`config.mk`:
```
export PLATFORM = ihp-sg13g2
export DESIGN_NAME = multicycle_control_flat
export DESIGN_NICKNAME = d
export VERILOG_FILES = /design/src/rtl/multicycle_control_pkg.sv /design/src/rtl/multicycle_control_if.sv /design/src/rtl/multicycle_control_alu_decoder.sv /design/src/rtl/multicycle_control.sv /design/src/flat_wrapper.sv
export SDC_FILE = /design/constraint.sdc
export NUM_CORES = 1
export LEC_CHECK = 0
export BUFFER_PORTS_ARGS = -buffer_cell sg13g2_buf_2
export CAP_MARGIN = 20
export CORE_UTILIZATION = 50
export DETAILED_ROUTE_END_ITERATION = 8
export GPL_TIMING_DRIVEN = 0
export PLACE_DENSITY = 0.82
export SLEW_MARGIN = 20
export SYNTH_ARGS = -nofsm -noshare
export SYNTH_HDL_FRONTEND = slang
export SYNTH_SLANG_ARGS = --single-unit
```
`constraint.sdc`:
```
create_clock -name clk -period 1.5 [get_ports clk]
set_input_delay 0.075 -clock clk [delete_from_list [all_inputs] [get_ports clk]]
set_output_delay 0.075 -clock clk [all_outputs]
set_load 0.005 [all_outputs]
```
`src/rtl/multicycle_control_pkg.sv`:
```
// Shared types and encodings for the multicycle RV32I control unit.
// Optional feature macro: MC_CTRL_ITYPE_EN (adds the EXECI state for addi/slti/ori/andi).
package multicycle_control_pkg;

  typedef enum logic [3:0] {
    FETCH  = 4'd0,
    DECODE = 4'd1,
    MEMADR = 4'd2,
    MEMRD  = 4'd3,
    MEMWB  = 4'd4,
    MEMWR  = 4'd5,
    EXECR  = 4'd6,
    ALUWB  = 4'd7,
    BEQ    = 4'd8,
`ifdef MC_CTRL_ITYPE_EN
    EXECI  = 4'd9,
`endif
    FAULT  = 4'd15
  } state_t;

  localparam logic [6:0] OP_LW   = 7'b0000011;
  localparam logic [6:0] OP_SW   = 7'b0100011;
  localparam logic [6:0] OP_R    = 7'b0110011;
  localparam logic [6:0] OP_BEQ  = 7'b1100011;
  localparam logic [6:0] OP_I    = 7'b0010011;

  localparam logic [2:0] ALU_ADD = 3'b000;
  localparam logic [2:0] ALU_SUB = 3'b001;
  localparam logic [2:0] ALU_AND = 3'b010;
  localparam logic [2:0] ALU_OR  = 3'b011;
  localparam logic [2:0] ALU_SLT = 3'b101;

  localparam logic [1:0] ALUOP_ADD   = 2'b00;
  localparam logic [1:0] ALUOP_SUB   = 2'b01;
  localparam logic [1:0] ALUOP_RTYPE = 2'b10;
  localparam logic [1:0] ALUOP_ITYPE = 2'b11;

  localparam logic [1:0] SRCA_PC    = 2'b00;
  localparam logic [1:0] SRCA_OLDPC = 2'b01;
  localparam logic [1:0] SRCA_RS1   = 2'b10;

  localparam logic [1:0] SRCB_RS2  = 2'b00;
  localparam logic [1:0] SRCB_IMM  = 2'b01;
  localparam logic [1:0] SRCB_FOUR = 2'b10;

  localparam logic [1:0] IMM_I = 2'b00;
  localparam logic [1:0] IMM_S = 2'b01;
  localparam logic [1:0] IMM_B = 2'b10;

  localparam logic [1:0] RES_ALUOUT = 2'b00;
  localparam logic [1:0] RES_MEM    = 2'b01;
  localparam logic [1:0] RES_ALU    = 2'b10;

  localparam logic [1:0] FAULT_NONE    = 2'b00;
  localparam logic [1:0] FAULT_ILLEGAL = 2'b01;
  localparam logic [1:0] FAULT_TIMEOUT = 2'b10;

  typedef struct packed {
    logic       mem_req;
    logic       adr_src;
    logic       mem_write;
    logic       ir_write;
    logic       pc_write;
    logic       reg_write;
    logic [1:0] alu_src_a;
    logic [1:0] alu_src_b;
    logic [1:0] imm_src;
    logic [2:0] alu_ctrl;
    logic [1:0] result_src;
  } ctrl_t;

  // States that hold a memory request open and therefore run the timeout counter.
  function automatic logic is_wait_state(input state_t s);
    return (s == FETCH) || (s == MEMRD) || (s == MEMWR);
  endfunction

endpackage

```
`src/rtl/multicycle_control_if.sv`:
```
// Single shared memory port between the control unit (master) and the memory (slave).
interface multicycle_control_if;
  // mem_req is a Moore output of the master and never depends on mem_ready; an access
  // completes in the cycle where mem_req and mem_ready are both high. AdrSrc and MemWrite
  // are meaningful only while mem_req is high.
  logic mem_req;
  logic mem_ready;
  logic AdrSrc;
  logic MemWrite;

  modport master (
    output mem_req,
    output AdrSrc,
    output MemWrite,
    input  mem_ready
  );

  modport slave (
    input  mem_req,
    input  AdrSrc,
    input  MemWrite,
    output mem_ready
  );
endinterface

```
`src/rtl/multicycle_control_alu_decoder.sv`:
```
// ALU operation decoder: maps the main FSM's ALUop plus funct fields to an ALU control code.
module alu_decoder
  import multicycle_control_pkg::*;
(
  input  logic [1:0] ALUop,
  input  logic [2:0] funct3,
  input  logic       funct7b5,
  input  logic       opb5,
  output logic [2:0] ALUctrl,
  output logic       illegal
);

  always_comb begin
    ALUctrl = ALU_ADD;
    illegal = 1'b0;
    case (ALUop)
      ALUOP_ADD: ALUctrl = ALU_ADD;
      ALUOP_SUB: ALUctrl = ALU_SUB;
      default: begin
        // Op[5] is clear for immediate forms, so addi with Instr[30] set stays an add.
        case (funct3)
          3'b000:  ALUctrl = (funct7b5 && opb5) ? ALU_SUB : ALU_ADD;
          3'b010:  ALUctrl = ALU_SLT;
          3'b110:  ALUctrl = ALU_OR;
          3'b111:  ALUctrl = ALU_AND;
          default: illegal = 1'b1;
        endcase
      end
    endcase
  end

endmodule

```
`src/rtl/multicycle_control.sv`:
```
// Multicycle RV32I control FSM (lw, sw, R-type add/sub/and/or/slt, beq) with memory timeout trap.
// Optional feature macro: MC_CTRL_ITYPE_EN enables addi/slti/ori/andi through the EXECI state.
module multicycle_control
  import multicycle_control_pkg::*;
#(
  parameter int TIMEOUT_CYCLES = 255
) (
  input  logic                 clk,
  input  logic                 rst_n,
  input  logic [31:0]          Instr,
  input  logic                 EQ,
  multicycle_control_if.master mem,
  output logic                 IRWrite,
  output logic                 PCWrite,
  output logic                 RegWrite,
  output logic [1:0]           ALUsrcA,
  output logic [1:0]           ALUsrcB,
  output logic [1:0]           ImmSrc,
  output logic [2:0]           ALUctrl,
  output logic [1:0]           Resultsrc,
  output logic [1:0]           fault,
  output state_t               dbg_state
);

  localparam int               CNT_W  = $clog2(TIMEOUT_CYCLES + 1);
  localparam logic [CNT_W-1:0] TO_MAX = CNT_W'(TIMEOUT_CYCLES);

  state_t           state, state_next;
  logic [CNT_W-1:0] tcnt;
  logic [1:0]       fault_q, fault_next;
  logic [1:0]       aluop;
  logic [2:0]       dec_ctrl;
  logic             dec_illegal;
  logic             timed_out;
  logic [6:0]       op;
  ctrl_t            ctrl;
  logic             unused_instr_bits;

  assign op                = Instr[6:0];
  assign unused_instr_bits = ^{Instr[31], Instr[29:15], Instr[11:7]};
  assign timed_out         = is_wait_state(state) && !mem.mem_ready && (tcnt == TO_MAX);

  alu_decoder u_alu_decoder (
    .ALUop    (aluop),
    .funct3   (Instr[14:12]),
    .funct7b5 (Instr[30]),
    .opb5     (op[5]),
    .ALUctrl  (dec_ctrl),
    .illegal  (dec_illegal)
  );

  // State register and sticky fault code.
  always_ff @(posedge clk or negedge rst_n) begin
    if (!rst_n) begin
      state   <= FETCH;
      fault_q <= FAULT_NONE;
    end else begin
      state <= state_next;
      if (state_next == FAULT && state != FAULT) begin
        fault_q <= fault_next;
      end
    end
  end

  // Counts stalled cycles of the current access; any state change restarts it.
  always_ff @(posedge clk or negedge rst_n) begin
    if (!rst_n) begin
      tcnt <= '0;
    end else if (state_next != state) begin
      tcnt <= '0;
    end else if (is_wait_state(state) && !mem.mem_ready && tcnt != TO_MAX) begin
      tcnt <= tcnt + CNT_W'(1);
    end
  end

  always_comb begin
    state_next = state;
    fault_next = FAULT_NONE;
    case (state)
      FETCH: begin
        if (mem.mem_ready) begin
          state_next = DECODE;
        end else if (timed_out) begin
          state_next = FAULT;
          fault_next = FAULT_TIMEOUT;
        end
      end
      DECODE: begin
        case (op)
          OP_LW, OP_SW: state_next = MEMADR;
          OP_R:         state_next = EXECR;
          OP_BEQ:       state_next = BEQ;
`ifdef MC_CTRL_ITYPE_EN
          OP_I:         state_next = EXECI;
`endif
          default: begin
            state_next = FAULT;
            fault_next = FAULT_ILLEGAL;
          end
        endcase
      end
      MEMADR: state_next = op[5] ? MEMWR : MEMRD;
      MEMRD: begin
        if (mem.mem_ready) begin
          state_next = MEMWB;
        end else if (timed_out) begin
          state_next = FAULT;
          fault_next = FAULT_TIMEOUT;
        end
      end
      MEMWB: state_next = FETCH;
      MEMWR: begin
        if (mem.mem_ready) begin
          state_next = FETCH;
        end else if (timed_out) begin
          state_next = FAULT;
          fault_next = FAULT_TIMEOUT;
        end
      end
      EXECR: begin
        if (dec_illegal) begin
          state_next = FAULT;
          fault_next = FAULT_ILLEGAL;
        end else begin
          state_next = ALUWB;
        end
      end
`ifdef MC_CTRL_ITYPE_EN
      EXECI: begin
        if (dec_illegal) begin
          state_next = FAULT;
          fault_next = FAULT_ILLEGAL;
        end else begin
          state_next = ALUWB;
        end
      end
`endif
      ALUWB:  state_next = FETCH;
      BEQ:    state_next = FETCH;
      FAULT:  state_next = FAULT;
      default: begin
        state_next = FAULT;
        fault_next = FAULT_ILLEGAL;
      end
    endcase
  end

  // ALU operation class per state; kept apart from the output decode that consumes dec_ctrl.
  always_comb begin
    aluop = ALUOP_ADD;
    case (state)
      EXECR: aluop = ALUOP_RTYPE;
`ifdef MC_CTRL_ITYPE_EN
      EXECI: aluop = ALUOP_ITYPE;
`endif
      BEQ:   aluop = ALUOP_SUB;
      default: aluop = ALUOP_ADD;
    endcase
  end

  always_comb begin
    ctrl          = '0;
    ctrl.alu_ctrl = dec_ctrl;
    case (state)
      FETCH: begin
        ctrl.mem_req    = 1'b1;
        ctrl.alu_src_a  = SRCA_PC;
        ctrl.alu_src_b  = SRCB_FOUR;
        ctrl.result_src = RES_ALU;
        ctrl.ir_write   = mem.mem_ready;
        ctrl.pc_write   = mem.mem_ready;
      end
      DECODE: begin
        // Branch target OldPC + ImmB lands in ALUOut for a possible beq.
        ctrl.alu_src_a = SRCA_OLDPC;
        ctrl.alu_src_b = SRCB_IMM;
        ctrl.imm_src   = IMM_B;
      end
      MEMADR: begin
        ctrl.alu_src_a = SRCA_RS1;
        ctrl.alu_src_b = SRCB_IMM;
        ctrl.imm_src   = op[5] ? IMM_S : IMM_I;
      end
      MEMRD: begin
        ctrl.mem_req = 1'b1;
        ctrl.adr_src = 1'b1;
      end
      MEMWB: begin
        ctrl.result_src = RES_MEM;
        ctrl.reg_write  = 1'b1;
      end
      MEMWR: begin
        ctrl.mem_req   = 1'b1;
        ctrl.adr_src   = 1'b1;
        ctrl.mem_write = 1'b1;
      end
      EXECR: begin
        ctrl.alu_src_a = SRCA_RS1;
        ctrl.alu_src_b = SRCB_RS2;
      end
`ifdef MC_CTRL_ITYPE_EN
      EXECI: begin
        ctrl.alu_src_a = SRCA_RS1;
        ctrl.alu_src_b = SRCB_IMM;
        ctrl.imm_src   = IMM_I;
      end
`endif
      ALUWB: begin
        ctrl.result_src = RES_ALUOUT;
        ctrl.reg_write  = 1'b1;
      end
      BEQ: begin
        ctrl.alu_src_a  = SRCA_RS1;
        ctrl.alu_src_b  = SRCB_RS2;
        ctrl.result_src = RES_ALUOUT;
        ctrl.pc_write   = EQ;
      end
      default: ctrl = '0;
    endcase
  end

  // Asserting rst_n low drops every strobe at once, including an in-flight request.
  assign mem.mem_req  = rst_n & ctrl.mem_req;
  assign mem.AdrSrc   = rst_n & ctrl.adr_src;
  assign mem.MemWrite = rst_n & ctrl.mem_write;
  assign IRWrite      = rst_n & ctrl.ir_write;
  assign PCWrite      = rst_n & ctrl.pc_write;
  assign RegWrite     = rst_n & ctrl.reg_write;
  assign ALUsrcA      = rst_n ? ctrl.alu_src_a  : 2'b00;
  assign ALUsrcB      = rst_n ? ctrl.alu_src_b  : 2'b00;
  assign ImmSrc       = rst_n ? ctrl.imm_src    : 2'b00;
  assign ALUctrl      = rst_n ? ctrl.alu_ctrl   : 3'b000;
  assign Resultsrc    = rst_n ? ctrl.result_src : 2'b00;
  assign fault        = rst_n ? fault_q         : FAULT_NONE;
  assign dbg_state    = state;

endmodule
```
`src/flat_wrapper.sv`:
```
// flat-port wrapper written by rule: the top's interface ports become plain ports
module multicycle_control_flat import multicycle_control_pkg::*;
#(
  parameter int TIMEOUT_CYCLES = 255
)
  (clk, rst_n, Instr, EQ, IRWrite, PCWrite, RegWrite, ALUsrcA, ALUsrcB, ImmSrc, ALUctrl, Resultsrc, fault, dbg_state, mem_mem_req, mem_AdrSrc, mem_MemWrite, mem_mem_ready);
  multicycle_control_if mem_i ();
  input  logic clk;
  input  logic rst_n;
  input  logic [31:0] Instr;
  input  logic EQ;
  output logic IRWrite;
  output logic PCWrite;
  output logic RegWrite;
  output logic [1:0] ALUsrcA;
  output logic [1:0] ALUsrcB;
  output logic [1:0] ImmSrc;
  output logic [2:0] ALUctrl;
  output logic [1:0] Resultsrc;
  output logic [1:0] fault;
  output state_t dbg_state;
  output wire logic [$bits(mem_i.mem_req)-1:0] mem_mem_req;
  output wire logic [$bits(mem_i.AdrSrc)-1:0] mem_AdrSrc;
  output wire logic [$bits(mem_i.MemWrite)-1:0] mem_MemWrite;
  input wire logic [$bits(mem_i.mem_ready)-1:0] mem_mem_ready;
  assign mem_mem_req = mem_i.mem_req;
  assign mem_AdrSrc = mem_i.AdrSrc;
  assign mem_MemWrite = mem_i.MemWrite;
  assign mem_i.mem_ready = mem_mem_ready;
  multicycle_control #(.TIMEOUT_CYCLES(TIMEOUT_CYCLES)) u_core (.clk(clk), .rst_n(rst_n), .Instr(Instr), .EQ(EQ), .mem(mem_i), .IRWrite(IRWrite), .PCWrite(PCWrite), .RegWrite(RegWrite), .ALUsrcA(ALUsrcA), .ALUsrcB(ALUsrcB), .ImmSrc(ImmSrc), .ALUctrl(ALUctrl), .Resultsrc(Resultsrc), .fault(fault), .dbg_state(dbg_state));
endmodule
```
After elaboration in Yosys (flattened, before gate mapping)
Index checks and enable logic that the tools add are counted.
W data, S select, Z words.

storage, ports and cells
  output and inout port bits = 23
  input port bits = 36
  register bits after elaboration = 14
  word-level logic and storage cells = 93

cells by class
  equal/unequal tests = 22
  add/subtract/negate cells = 1
  muxes and demuxes = 38
  reductions and logical operators = 23
  bitwise gates (word level) = 6

operators with widths
  operator               count
  $pmux W4 S7            1
  $mux W4                5
  $eq A4 B3 Y1 const B   4
  $mux W8                2
  $pmux W4 S4            1
  $eq A7 B6 Y1 const B   2
  $mux W2                7
  $eq A4 B4 Y1 const B   3
  $pmux W2 S2            3
  $pmux W3 S4            1
  $pmux W4 S3            1
  $mux W1                11
  $reduce_or A2 Y1       5
  $mux W3                3
  $reduce_or A9 Y1       1
  $add A8 B1 Y8 const B  1
  $eq A4 B2 Y1 const B   2
  $eq A8 B8 Y1 const B   1
  $ne A8 B8 Y1 const B   1
  $pmux W2 S4            1
  $reduce_or A4 Y1       2
  $eq A7 B2 Y1 const B   1
  $eq A7 B7 Y1 const B   1
  $and A1 B1 Y1          6
  17 further kinds       24

Longest topological paths before layout
Gate-level depths: netlist (run 1).

  depth in word-level cells = 10
  mapped depth = 8
  gate-level depth less buffers = 6

Hierarchy
From an unflattened synthesis (run 1), not the netlist that was laid out.

unflattened totals
  cells, all modules = 177
  area total of the unflattened synthesis = 2431.1 um^2

by module, submodules not included
  module              instances  cells each  sequential area each (um^2)  area an instance (um^2)
  multicycle_control  1          165         685.8                        2320.5
  alu_decoder         1          12          0.0                          110.6

Worst setup path after synthesis (run 1)
OpenSTA, ideal clock, no wires.

  kind = reg2reg
  start point = register u_core.state[0] (netlist: u_core.dbg_state[0])
  end point = register u_core.tcnt[7]
  library setup time = 0.121 ns
  path buffers = 1
  data arrival time = 1.148 ns
  stages on the path, launching flop included = 8
  period minus slack after synthesis = 1.269 ns
  required time = 1.379 ns
  setup slack = 0.231 ns
  cell sequence = dfrbpq_1 -> buf_8 -> inv_1 -> mux2_2 -> nand4_1 -> nand4_1 -> xnor2_1 -> and4_1

on the way
  longest elaborated chain between the ends = 10
  elaborated cells between the ends (all ways) = 29
  classes of those cells = eq/ne: 10; mux: 9; reduce/logical: 10

RTL lines
  element                                           RTL line                                                                        source
  start, declared                                   multicycle_control.sv:28                                                        state_t state, state_next;
  start signal, assigned                            multicycle_control.sv:58                                                        state <= state_next;
  $eq A4 B2 Y1 or $logic_not A4 Y1 (tied branches)  multicycle_control_pkg.sv:74, multicycle_control.sv:79
  $logic_or A1 B1 Y1 (2 in series)                  multicycle_control_pkg.sv:74                                                    return (s == FETCH) || (s == MEMRD) || (s == MEMWR);
  $logic_and A1 B1 Y1 (2 in series)                 multicycle_control.sv:41                                                        assign timed_out = is_wait_state(state) && !mem.mem_ready && (tcnt == TO_MAX);
  $mux W4                                           multicycle_control.sv:83, multicycle_control.sv:106, multicycle_control.sv:115
  $mux W4 (on tied branches)                        multicycle_control.sv:81, multicycle_control.sv:104, multicycle_control.sv:113
  $pmux W4 S7 *                                     multicycle_control.sv:79                                                        case (state)
  via u_core.state_next[2]                          multicycle_control.sv:28
  $ne A4 B4 Y1 *                                    multicycle_control.sv:69                                                        end else if (state_next != state) begin
  $mux W8 or $reduce_bool A2 Y1 (tied branches)     --
  end signal, assigned                              multicycle_control.sv:72                                                        tcnt <= tcnt + CNT_W'(1);
  end, declared                                     multicycle_control.sv:29                                                        logic [CNT_W-1:0] tcnt;

Mark *: on every way through the listed nets, which the timed path passes. The rest lies on a longest branch.
A chain may end at the register's enable or synchronous reset.

Worst setup path after layout (run 1)
  start point = register u_core.state[2] (netlist: u_core.dbg_state[2])
  end point = register u_core.tcnt[1]

on the way
  longest elaborated chain between the ends = 10
  elaborated cells between the ends (all ways) = 29
  classes of those cells = eq/ne: 10; mux: 9; reduce/logical: 10

RTL lines
  element
  parallel branches: the longest is 10 deep, another holds $mux W8

Parallel ways; which one is timed is not known.

==> flow_summary.toml, run 1 <==
[status]
run_status = "finished, final reports clean"

[sta]
period_needed_ns = 1.45
final-setup-viol-count = 0
skew_ns = 0.00229
timing.setup.tns_ns = 0
final_hold_viol_count = 0
layout_worst_path_cycle_share = 0.969
timing_worst_slew_pin_value_ns = 0.327
fmax_mhz = 688
maxSlewHeadroom = 0.870
hold-worst-slack_ns = 0.175
drv_slew = 0
drv_fanout = 0

[global_route]
grt_start_max_net_pins = 9
globalRouteOverflowTotal = 0
antenna_found_initial = 0
number_of_global_route_vias_before_repair = 1321
global_route.usage.total = 0.0676
grt_pass1_wl_um = 8120

[clock_network]
post_cts_hold_buffer_count = 0
cts_htree_levels = 1
worstSkewPairLatency_ns = 0.18
cts.sink_count = 14
cts.root.buffer_cell = "sg13g2_buf_2"
cts_max_path_bufs = 2
cts-buffers-inserted = 3
cts.clk_slew.worst_paths_ns = 0.07
cts_tree = "built"

[detailed_routing]
vias = 1396
via_per_inst = 6.18
wl_per_cell_um = 23.2
count_of_tritonroute_iterations_in_the_first_routing_pass = 4
antenna_left = 0
drtIter0Drc = 125
drcViolationCount = 0
drt-total-wl_um = 5240

[layout]
fillers = 212
number_of_inserted_diodes = 0
layout-drive-gt1-share = 0.288
signed_area_change_from_the_synthesized_netlist_to_the_final_layout_pct = 29.8
num-nets-final = 264

[critical_path]
worstPathRequired_ns = 1.56
crit_path_end_kind = "flip-flop"
cp.arrival_ns = 1.51
worstSetupStartpointType = "flip-flop"
crit_top_cell = "sg13g2_buf_8"
timing.critical_path.slowest_stage_cell = "sg13g2_dfrbpq_2"
criticalPathCategory = "reg2reg"
worstPathCellList = "buf_8 -> buf_8 -> buf_8 -> a21o_1 -> a221oi_1 -> nand4_1 -> a22oi_1 -> buf_4 -> and4_1"
worstPathMaxFanout = 8
critPathTopFamily = "compound AO/OA/AOI/OAI gates"
timing.critical_path.buf_inv = 4
cpPeakStageDelay_ns = 0.21

[synth]
synthDominantCellAreaShare = 0.311
ys.warnings.count = 1
synth_largest_area_cell = "sg13g2_dfrbpq_1"
synthTopCellsByArea = "sg13g2_dfrbpq_1 31%, sg13g2_and4_1 5.9%, sg13g2_nand2_1 5.9%"
synth_cells = 163
synth_cell_types = 29
synthesis.area_um2 = 2210
sequential_element_share_of_the_synthesized_area = 0.311
synth_top_flop_cell = "sg13g2_dfrbpq_1"
syn_nets = 199
yosysMostFrequentCell = "sg13g2_nand2_1"
post_synthesis_sequential_element_count = 14
post_synth_most_frequent_cells = "18 x sg13g2_nand2_1, 14 x sg13g2_dfrbpq_1, 11 x sg13g2_inv_1, 11 x sg13g2_nand3_1"
synthesis.area_per_instance_um2 = 13.5

[power_and_ir_drop]
power_leakage_nw = 104
power_per_cell_area_nw_per_um2 = 261
peakVddDrop_mv = 1.29

[die]
die_width_um = 101
initial_core_util = 0.523
die_y_um = 101
area_of_the_core_um2 = 4230
taps_inserted = 0
core.rowCount = 17
design.portCount = 59
die_area_um2 = 10300

[job]
cap_viol_max_count = 0

[placed_design]
port_buffer_count = 37
dp_hpwl_um = 4020
place_congestion = 0.580

[min_path]
timing.hold.worst.class = "in2async"
[kinds of logic (layout without fill, tap and decap cells)]
group,count (synthesis),in the layout,synth area share
AND/OR/NAND/NOR,92,92,0.403
AO/OA/AOI/OAI,25,25,0.115
buffers and inverters,20,83,0.0887
flip-flops,14,14,0.311
XOR/XNOR,10,10,0.0657
multiplexers,2,2,0.0173
[worst register-to-register path, stage delays in order, from the launching register on]
cell             delay, ns
sg13g2_dfrbpq_2       0.21
sg13g2_buf_8          0.09
sg13g2_buf_8          0.08
sg13g2_buf_8          0.08
sg13g2_a21o_1         0.12
sg13g2_a221oi_1       0.21
sg13g2_nand4_1        0.14
sg13g2_a22oi_1        0.12
sg13g2_buf_4          0.14
sg13g2_and4_1         0.16
[report_power, final]
| part | internal (W) | switching [W] |
|---|---|---|
| clock network | 0.0000402 | 0.0000701 |
| logic | 0.0000507 | 0.0000430 |
| registers | 0.000523 | 0.0000215 |
| total | 0.000614 | 0.000135 |
[metal layers]
layer | GRT usage | share of wire | wire length (µm)
Metal3 | 0.0960 | 0.41 | 2170
Metal5 | 0 | 0 | 0
Metal4 | 0 | 0.068 | 357
Metal2 | 0.187 | 0.52 | 2710
[sequential cells by signal, summed over array words and instances (netlist names)]
register,cells
u_core.tcnt,8
u_core.dbg_state,4
u_core.fault_q,2
[area by class of cell]
class | count | area, µm² | area share
clock buffers | 3 | 27.2 | 0.00949
repair buffers | 61 | 615 | 0.215
flip-flops and latches | 14 | 693 | 0.242
inverters | 11 | 61.7 | 0.0215
multi-input cells | 129 | 1340 | 0.468
plain buffers | 8 | 127 | 0.0443
[metrics by stage]
step | power, W | setup WS, ns | instance area, µm² | utilization | cells
after floorplan | 0.000598 | 0.231 | 2210 | - | 163
after global placement | 0.000630 | 0.0289 | 2540 | 0.602 | 200
after detailed placement | 0.000642 | -0.246 | 2620 | 0.619 | 210
after CTS | 0.000748 | 0.00210 | 2710 | 0.640 | 217
after global routing | 0.000773 | -0.00139 | 2870 | 0.678 | 226
final | 0.000748 | 0.0458 | 2870 | 0.678 | 226
[timing repair]
item,4_1_cts,5_1_grt
setup buffers,4,10
endpoints found under the setup margin,14,15
gates resized for setup,9,17
pin swaps,6,16
[cells in the final DEF (no fill, tap or decap), types with 8 or more instances in the layout]
master,n
sg13g2_buf_1,18
sg13g2_nand4_1,10
sg13g2_and4_1,9
sg13g2_dfrbpq_1,10
sg13g2_buf_2,44
sg13g2_nor2_1,8
sg13g2_inv_1,10
sg13g2_nand3_1,11
sg13g2_o21ai_1,10
sg13g2_nand2_1,18
[path summary, 6_finish.rpt]
path                                  endpoint  depth (start not counted)           startpoint  slack [ns]
max                             u_core.tcnt[1]                          9  u_core.dbg_state[2]        0.05
min                             u_core.tcnt[5]                          2                rst_n        0.17
max reg2reg                     u_core.tcnt[1]                          9  u_core.dbg_state[2]        0.05
min reg2reg                  u_core.fault_q[0]                          2    u_core.fault_q[0]        0.30
max in group asynchronous  u_core.dbg_state[2]                          3                rst_n        1.07
min in group clk           u_core.dbg_state[1]                          4        mem_mem_ready        0.25
(Power assumes the default switching activity.)
==> run 2: changes to the inputs <==
- SETUP_SLACK_MARGIN: unset -> 0.05
- clock period: 1.5 -> 1.4 ns (I/O delays scaled with it)
==> flow_summary.toml, run 2 (synthesis gave the netlist of run 1 again) <==
[detailed_routing]
drt-total-wl_um = 5650
vias = 1510
via_per_inst = 6.29
wl_metal4_um = 378
count_of_tritonroute_iterations_in_the_first_routing_pass = 4
wirelength_metal2_um = 2970
antenna_left = 0
wl_per_cell_um = 23.6
drcViolationCount = 0
drtIter0Drc = 155
metal3_wire_len_um = 2300

[clock_network]
cts-buffers-inserted = 3
cts_tree = "built"
cts.sink_count = 14
cts_max_path_bufs = 2
worstSkewPairLatency_ns = 0.18
cts.clk_slew.worst_paths_ns = 0.07
cts_htree_levels = 1
cts.root.buffer_cell = "sg13g2_buf_2"
post_cts_hold_buffer_count = 0

[critical_path]
worstPathCellList = "buf_8 -> buf_16 -> buf_16 -> a21o_1 -> a221oi_1 -> nand4_1 -> a22oi_1 -> buf_4 -> and4_1"
worstPathRequired_ns = 1.46
worstPathMaxFanout = 8
cp.arrival_ns = 1.53
worstSetupStartpointType = "flip-flop"
timing.critical_path.buf_inv = 4
critPathTopFamily = "compound AO/OA/AOI/OAI gates"
regToRegStartpoint = "u_core.dbg_state[2]"
crit_path_start = "u_core.dbg_state[2]"
cpPeakStageDelay_ns = 0.21
criticalPathCategory = "reg2reg"
crit_top_cell = "sg13g2_buf_16"
timing.critical_path.slowest_stage_cell = "sg13g2_dfrbpq_2"
crit_path_end_kind = "flip-flop"

[power_and_ir_drop]
power_leakage_nw = 99.1
power.share.clock = 0.147
power.share.sequential = 0.725
power_per_cell_area_nw_per_um2 = 264
peakVddDrop_mv = 2.33
power.switching_fraction = 0.183
power_report.internal_total_w = 0.000658
combinationalPowerShare = 0.128
switching_power_w = 0.000148

[die]
core.rowCount = 17
die_width_um = 101
taps_inserted = 0
design.portCount = 59
die_area_um2 = 10300
initial_core_util = 0.523
area_of_the_core_um2 = 4230
die_y_um = 101

[sta]
period_needed_ns = 1.47
skew_ns = 0.00380
fmax_mhz = 679
drv_slew = 0
final_hold_viol_count = 0
timing.final.ws_setup_ns = -0.0725
timing_worst_slew_pin_value_ns = 0.344
layout_worst_path_cycle_share = 1.05
final-setup-viol-count = 8
setup_repair_after_global_routing_missed_its_margin = "yes"
maxSlewHeadroom = 0.863
timing.setup.tns_ns = -0.495
drv_fanout = 0

[layout]
num-nets-final = 278
signed_area_change_from_the_synthesized_netlist_to_the_final_layout_pct = 38.3
layout.cells.most_common_list = "43 x sg13g2_buf_2, 32 x sg13g2_buf_1, 16 x sg13g2_nand2_1"
max_flop_register = "u_core.tcnt"
finished_core_util = 0.723
layout_commonest_cell = "sg13g2_buf_2"
number_of_inserted_diodes = 0
max_ffs_per_register = 8
layout-drive-gt1-share = 0.292

[global_route]
globalRouteOverflowTotal = 0
antenna_found_initial = 0
global_route.usage.total = 0.0735
grt_start_max_net_pins = 9
grt_pass1_wl_um = 8730
number_of_global_route_vias_before_repair = 1379

[job]
cap_viol_max_count = 0

[min_path]
timing.hold.worst.class = "in2async"

[placed_design]
dp_hpwl_um = 4020
place_congestion = 0.580
port_buffer_count = 37

[status]
run_status = "complete, but fails checks"
failed_checks = "negative setup slack"
[run 2: cell count changes in the layout (fill, tap and decap cells not counted), moves of 2 or more]
cell            previous run  this run
sg13g2_buf_1              18        32
sg13g2_buf_16              1         3
sg13g2_nand2_1            18        16
sg13g2_nand2_2             0         2
[run 2: final timing paths]
path,endpoint,slack [ns],cells past startpoint
setup / recovery,u_core.tcnt[2],-0.07,9
hold / removal,u_core.tcnt[5],0.17,2
setup reg to reg,u_core.tcnt[2],-0.07,9
hold reg to reg,u_core.fault_q[0],0.30,2
max in group asynchronous,u_core.dbg_state[2],0.95,3
min in group clk,u_core.dbg_state[1],0.26,4
[run 2: power by group through the flow]
stage / logic (W) / registers, W / clock network [W]
2_1_floorplan: 0.0000535 / 0.000587 / 0
3_3_place_gp: 0.0000852 / 0.000590 / 0
3_5_place_dp: 0.0000947 / 0.000593 / 0
4_1_cts: 0.000101 / 0.000582 / 0.000123
5_1_grt: 0.000113 / 0.000584 / 0.000134
6_report: 0.000103 / 0.000584 / 0.000119
[run 2: final cells by class]
type	count	area, µm²
Multi-Input combinational cell	129	1370
Buffer	8	149
Inverter	11	65.3
Sequential cell	14	693
Fill cell	183	1170
Clock buffer	3	27.2
Timing Repair Buffer	75	753
[run 2: metal layers]
| metal | global-route usage | up-vias | part of all wire |
|---|---|---|---|
| Metal5 | 0 | - | 0 |
| Metal2 | 0.207 | 687 | 0.53 |
| Metal4 | 0.00423 | 0 | 0.067 |
| Metal3 | 0.0991 | 77 | 0.41 |
| Metal1 | - | 746 | - |
[run 2: what timing repair did]
action                     4_1_cts  5_1_grt
pin swaps                       20       15
setup buffers                   15       13
setup endpoints to repair       20       17
gates resized for setup         31        5
[run 2: metrics by stage]
stage	hold WS (ns)	instances	setup slack (ns)	total power, W	area [µm²]
after floorplan	0.167	163	0.131	0.000641	2210
after global placement	0.282	200	-0.0711	0.000675	2540
after detailed placement	0.283	210	-0.346	0.000688	2620
after CTS	0.169	227	0.0330	0.000806	2940
after global routing	0.180	240	-0.142	0.000831	3050
final	0.171	240	-0.0725	0.000806	3050
==> run 3: changes to the inputs <==
- ABC_AREA: unset -> 1
- CORE_UTILIZATION: 50 -> 49
- PLACE_DENSITY: 0.82 -> 0.81
==> flow_summary.toml, run 3 <==
[sta]
timing.final.ws_setup_ns = -0.142
fmax_mhz = 648
skew_ns = 0.00113
timing.setup.tns_ns = -1.17
setup_repair_after_global_routing_missed_its_margin = "yes"
period_needed_ns = 1.54
timing_worst_slew_pin_value_ns = 0.370
drv_slew = 0
drv_fanout = 0
maxSlewHeadroom = 0.852
final-setup-viol-count = 10
layout_worst_path_cycle_share = 1.10
final_hold_viol_count = 0

[layout]
max_ffs_per_register = 8
finished_core_util = 0.733
layout.cells.most_common_list = "46 x sg13g2_buf_1, 41 x sg13g2_buf_2, 31 x sg13g2_nor2_1"
layout_commonest_cell = "sg13g2_buf_1"
num-nets-final = 305
fillers = 176
layout-drive-gt1-share = 0.326
signed_area_change_from_the_synthesized_netlist_to_the_final_layout_pct = 37.7
max_flop_register = "u_core.tcnt"
number_of_inserted_diodes = 0

[clock_network]
cts.clk_slew.worst_paths_ns = 0.07
cts.sink_count = 14
worstSkewPairLatency_ns = 0.18
post_cts_hold_buffer_count = 0
cts.root.buffer_cell = "sg13g2_buf_2"
cts_tree = "built"
cts_htree_levels = 1
cts_max_path_bufs = 2
cts-buffers-inserted = 3

[detailed_routing]
drcViolationCount = 0
count_of_tritonroute_iterations_in_the_first_routing_pass = 4
wirelength_metal2_um = 2870
drtIter0Drc = 159
antenna_left = 0
via_per_inst = 5.67
vias = 1515
drt-total-wl_um = 5900
wl_per_cell_um = 22.1
metal3_wire_len_um = 2260
wl_metal4_um = 774

[power_and_ir_drop]
power_leakage_nw = 85.9
switching_power_w = 0.000799
power_report.internal_total_w = 0.00119
combinationalPowerShare = 0.581
power.share.sequential = 0.359
p_total_w = 0.00199
power.share.clock = 0.061
peakVddDrop_mv = 6.46
power.switching_fraction = 0.401
power_per_cell_area_nw_per_um2 = 693

[die]
die_area_um2 = 10100
die_width_um = 100
area_of_the_core_um2 = 3920
design.portCount = 59
core.rowCount = 16
die_y_um = 100
taps_inserted = 0
initial_core_util = 0.532

[synth]
synthDominantCellAreaShare = 0.329
synthesis.area_per_instance_um2 = 11.5
synth_top_flop_cell = "sg13g2_dfrbpq_1"
syn_nets = 218
sequential_element_share_of_the_synthesized_area = 0.329
yosysMostFrequentCell = "sg13g2_nand2_1"
synth_cells = 182
synthesis.area_um2 = 2090
ys.warnings.count = 1
synth_cell_types = 24
synthTopCellsByArea = "sg13g2_dfrbpq_1 33%, sg13g2_nand2_1 13%, sg13g2_nor2_1 12%"
post_synthesis_sequential_element_count = 14
post_synth_most_frequent_cells = "36 x sg13g2_nand2_1, 34 x sg13g2_nor2_1, 25 x sg13g2_inv_1"
synth_largest_area_cell = "sg13g2_dfrbpq_1"

[global_route]
globalRouteOverflowTotal = 0
number_of_global_route_vias_before_repair = 1505
antenna_found_initial = 0
grt_pass1_wl_um = 9300
grt_start_max_net_pins = 9
global_route.usage.total = 0.0850

[placed_design]
dp_hpwl_um = 3900
port_buffer_count = 37
place_congestion = 0.578

[critical_path]
worstPathMaxFanout = 8
cp.arrival_ns = 1.61
worstPathRequired_ns = 1.46
worstSetupStartpointType = "flip-flop"
crit_path_end_kind = "flip-flop"
criticalPathCategory = "reg2reg"

[status]
run_status = "complete, but fails checks"
failed_checks = "negative setup slack"

[min_path]
timing.hold.worst.class = "in2reg"

[job]
cap_viol_max_count = 0
run 3: worst max-delay path, cell delays in order (launching register included):
cell,delay (ns)
sg13g2_dfrbpq_2,0.23
sg13g2_nor2_2,0.14
sg13g2_nand2_2,0.09
sg13g2_nand3_1,0.07
sg13g2_nand3_1,0.25
sg13g2_nand2_1,0.10
sg13g2_nand2b_1,0.09
sg13g2_nand3_1,0.06
sg13g2_nand2_1,0.07
sg13g2_nand2_2,0.04
sg13g2_nand3_1,0.11
sg13g2_buf_8,0.12
sg13g2_nor2b_2,0.05
run 3: logic make-up after synthesis:
group / share of synthesized area
buffers and inverters: 0.0896
flip-flops: 0.329
XOR/XNOR: 0.0348
AO/OA/AOI/OAI: 0.0782
AND/OR/NAND/NOR: 0.469
run 3: repair_timing:
| action | in CTS | in global routing |
|---|---|---|
| setup endpoints to repair | 10 | 14 |
| pin swaps | 14 | 11 |
| gates resized for setup | 20 | 7 |
| setup buffers | 41 | 6 |
run 3: final cells by class:
type	instances	area [µm²]	area share
plain buffers	3	38.1	0.0133
clock buffers	3	27.2	0.00948
inverters	28	169	0.0587
multi-input cells	137	1270	0.443
flip-flops and latches	14	700	0.244
repair buffers	82	664	0.231
run 3: final timing paths:
check	startpoint	endpoint	slack (ns)	depth (start not counted)
max	u_core.dbg_state[3]	u_core.tcnt[0]	-0.14	12
min	mem_mem_ready	u_core.dbg_state[1]	0.19	4
max reg2reg	u_core.dbg_state[3]	u_core.tcnt[0]	-0.14	12
min reg2reg	u_core.fault_q[0]	u_core.fault_q[0]	0.30	2
max in group asynchronous	rst_n	u_core.dbg_state[0]	0.83	3
min in group asynchronous	rst_n	u_core.tcnt[3]	0.27	2
run 3: power by group through the flow:
stage          clock network [W]  registers [W]  logic [W]
6_report                0.000121       0.000714    0.00116
5_1_grt                 0.000134       0.000721    0.00126
4_1_cts                 0.000126       0.000711    0.00105
3_5_place_dp                   0       0.000717   0.000799
3_3_place_gp                   0       0.000715   0.000771
2_1_floorplan                  0       0.000705   0.000586
run 3: metrics by stage:
step | hold slack (ns) | cell area (µm²) | worst slack [ns] | std cells
after global routing | 0.203 | 2870 | -0.309 | 267
final | 0.193 | 2870 | -0.142 | 267
after detailed placement | 0.278 | 2440 | -0.101 | 222
after global placement | 0.279 | 2420 | -0.0343 | 219
after floorplan | 0.167 | 2090 | 0.163 | 182
after CTS | 0.167 | 2840 | 0.0110 | 266
run 3: routing by layer:
| metal | share of wire | GRT usage | vias to the layer above |
|---|---|---|---|
| Metal5 | 0 | 0 | - |
| Metal1 | - | - | 745 |
| Metal2 | 0.49 | 0.225 | 657 |
| Metal4 | 0.13 | 0.0184 | 0 |
| Metal3 | 0.38 | 0.113 | 113 |
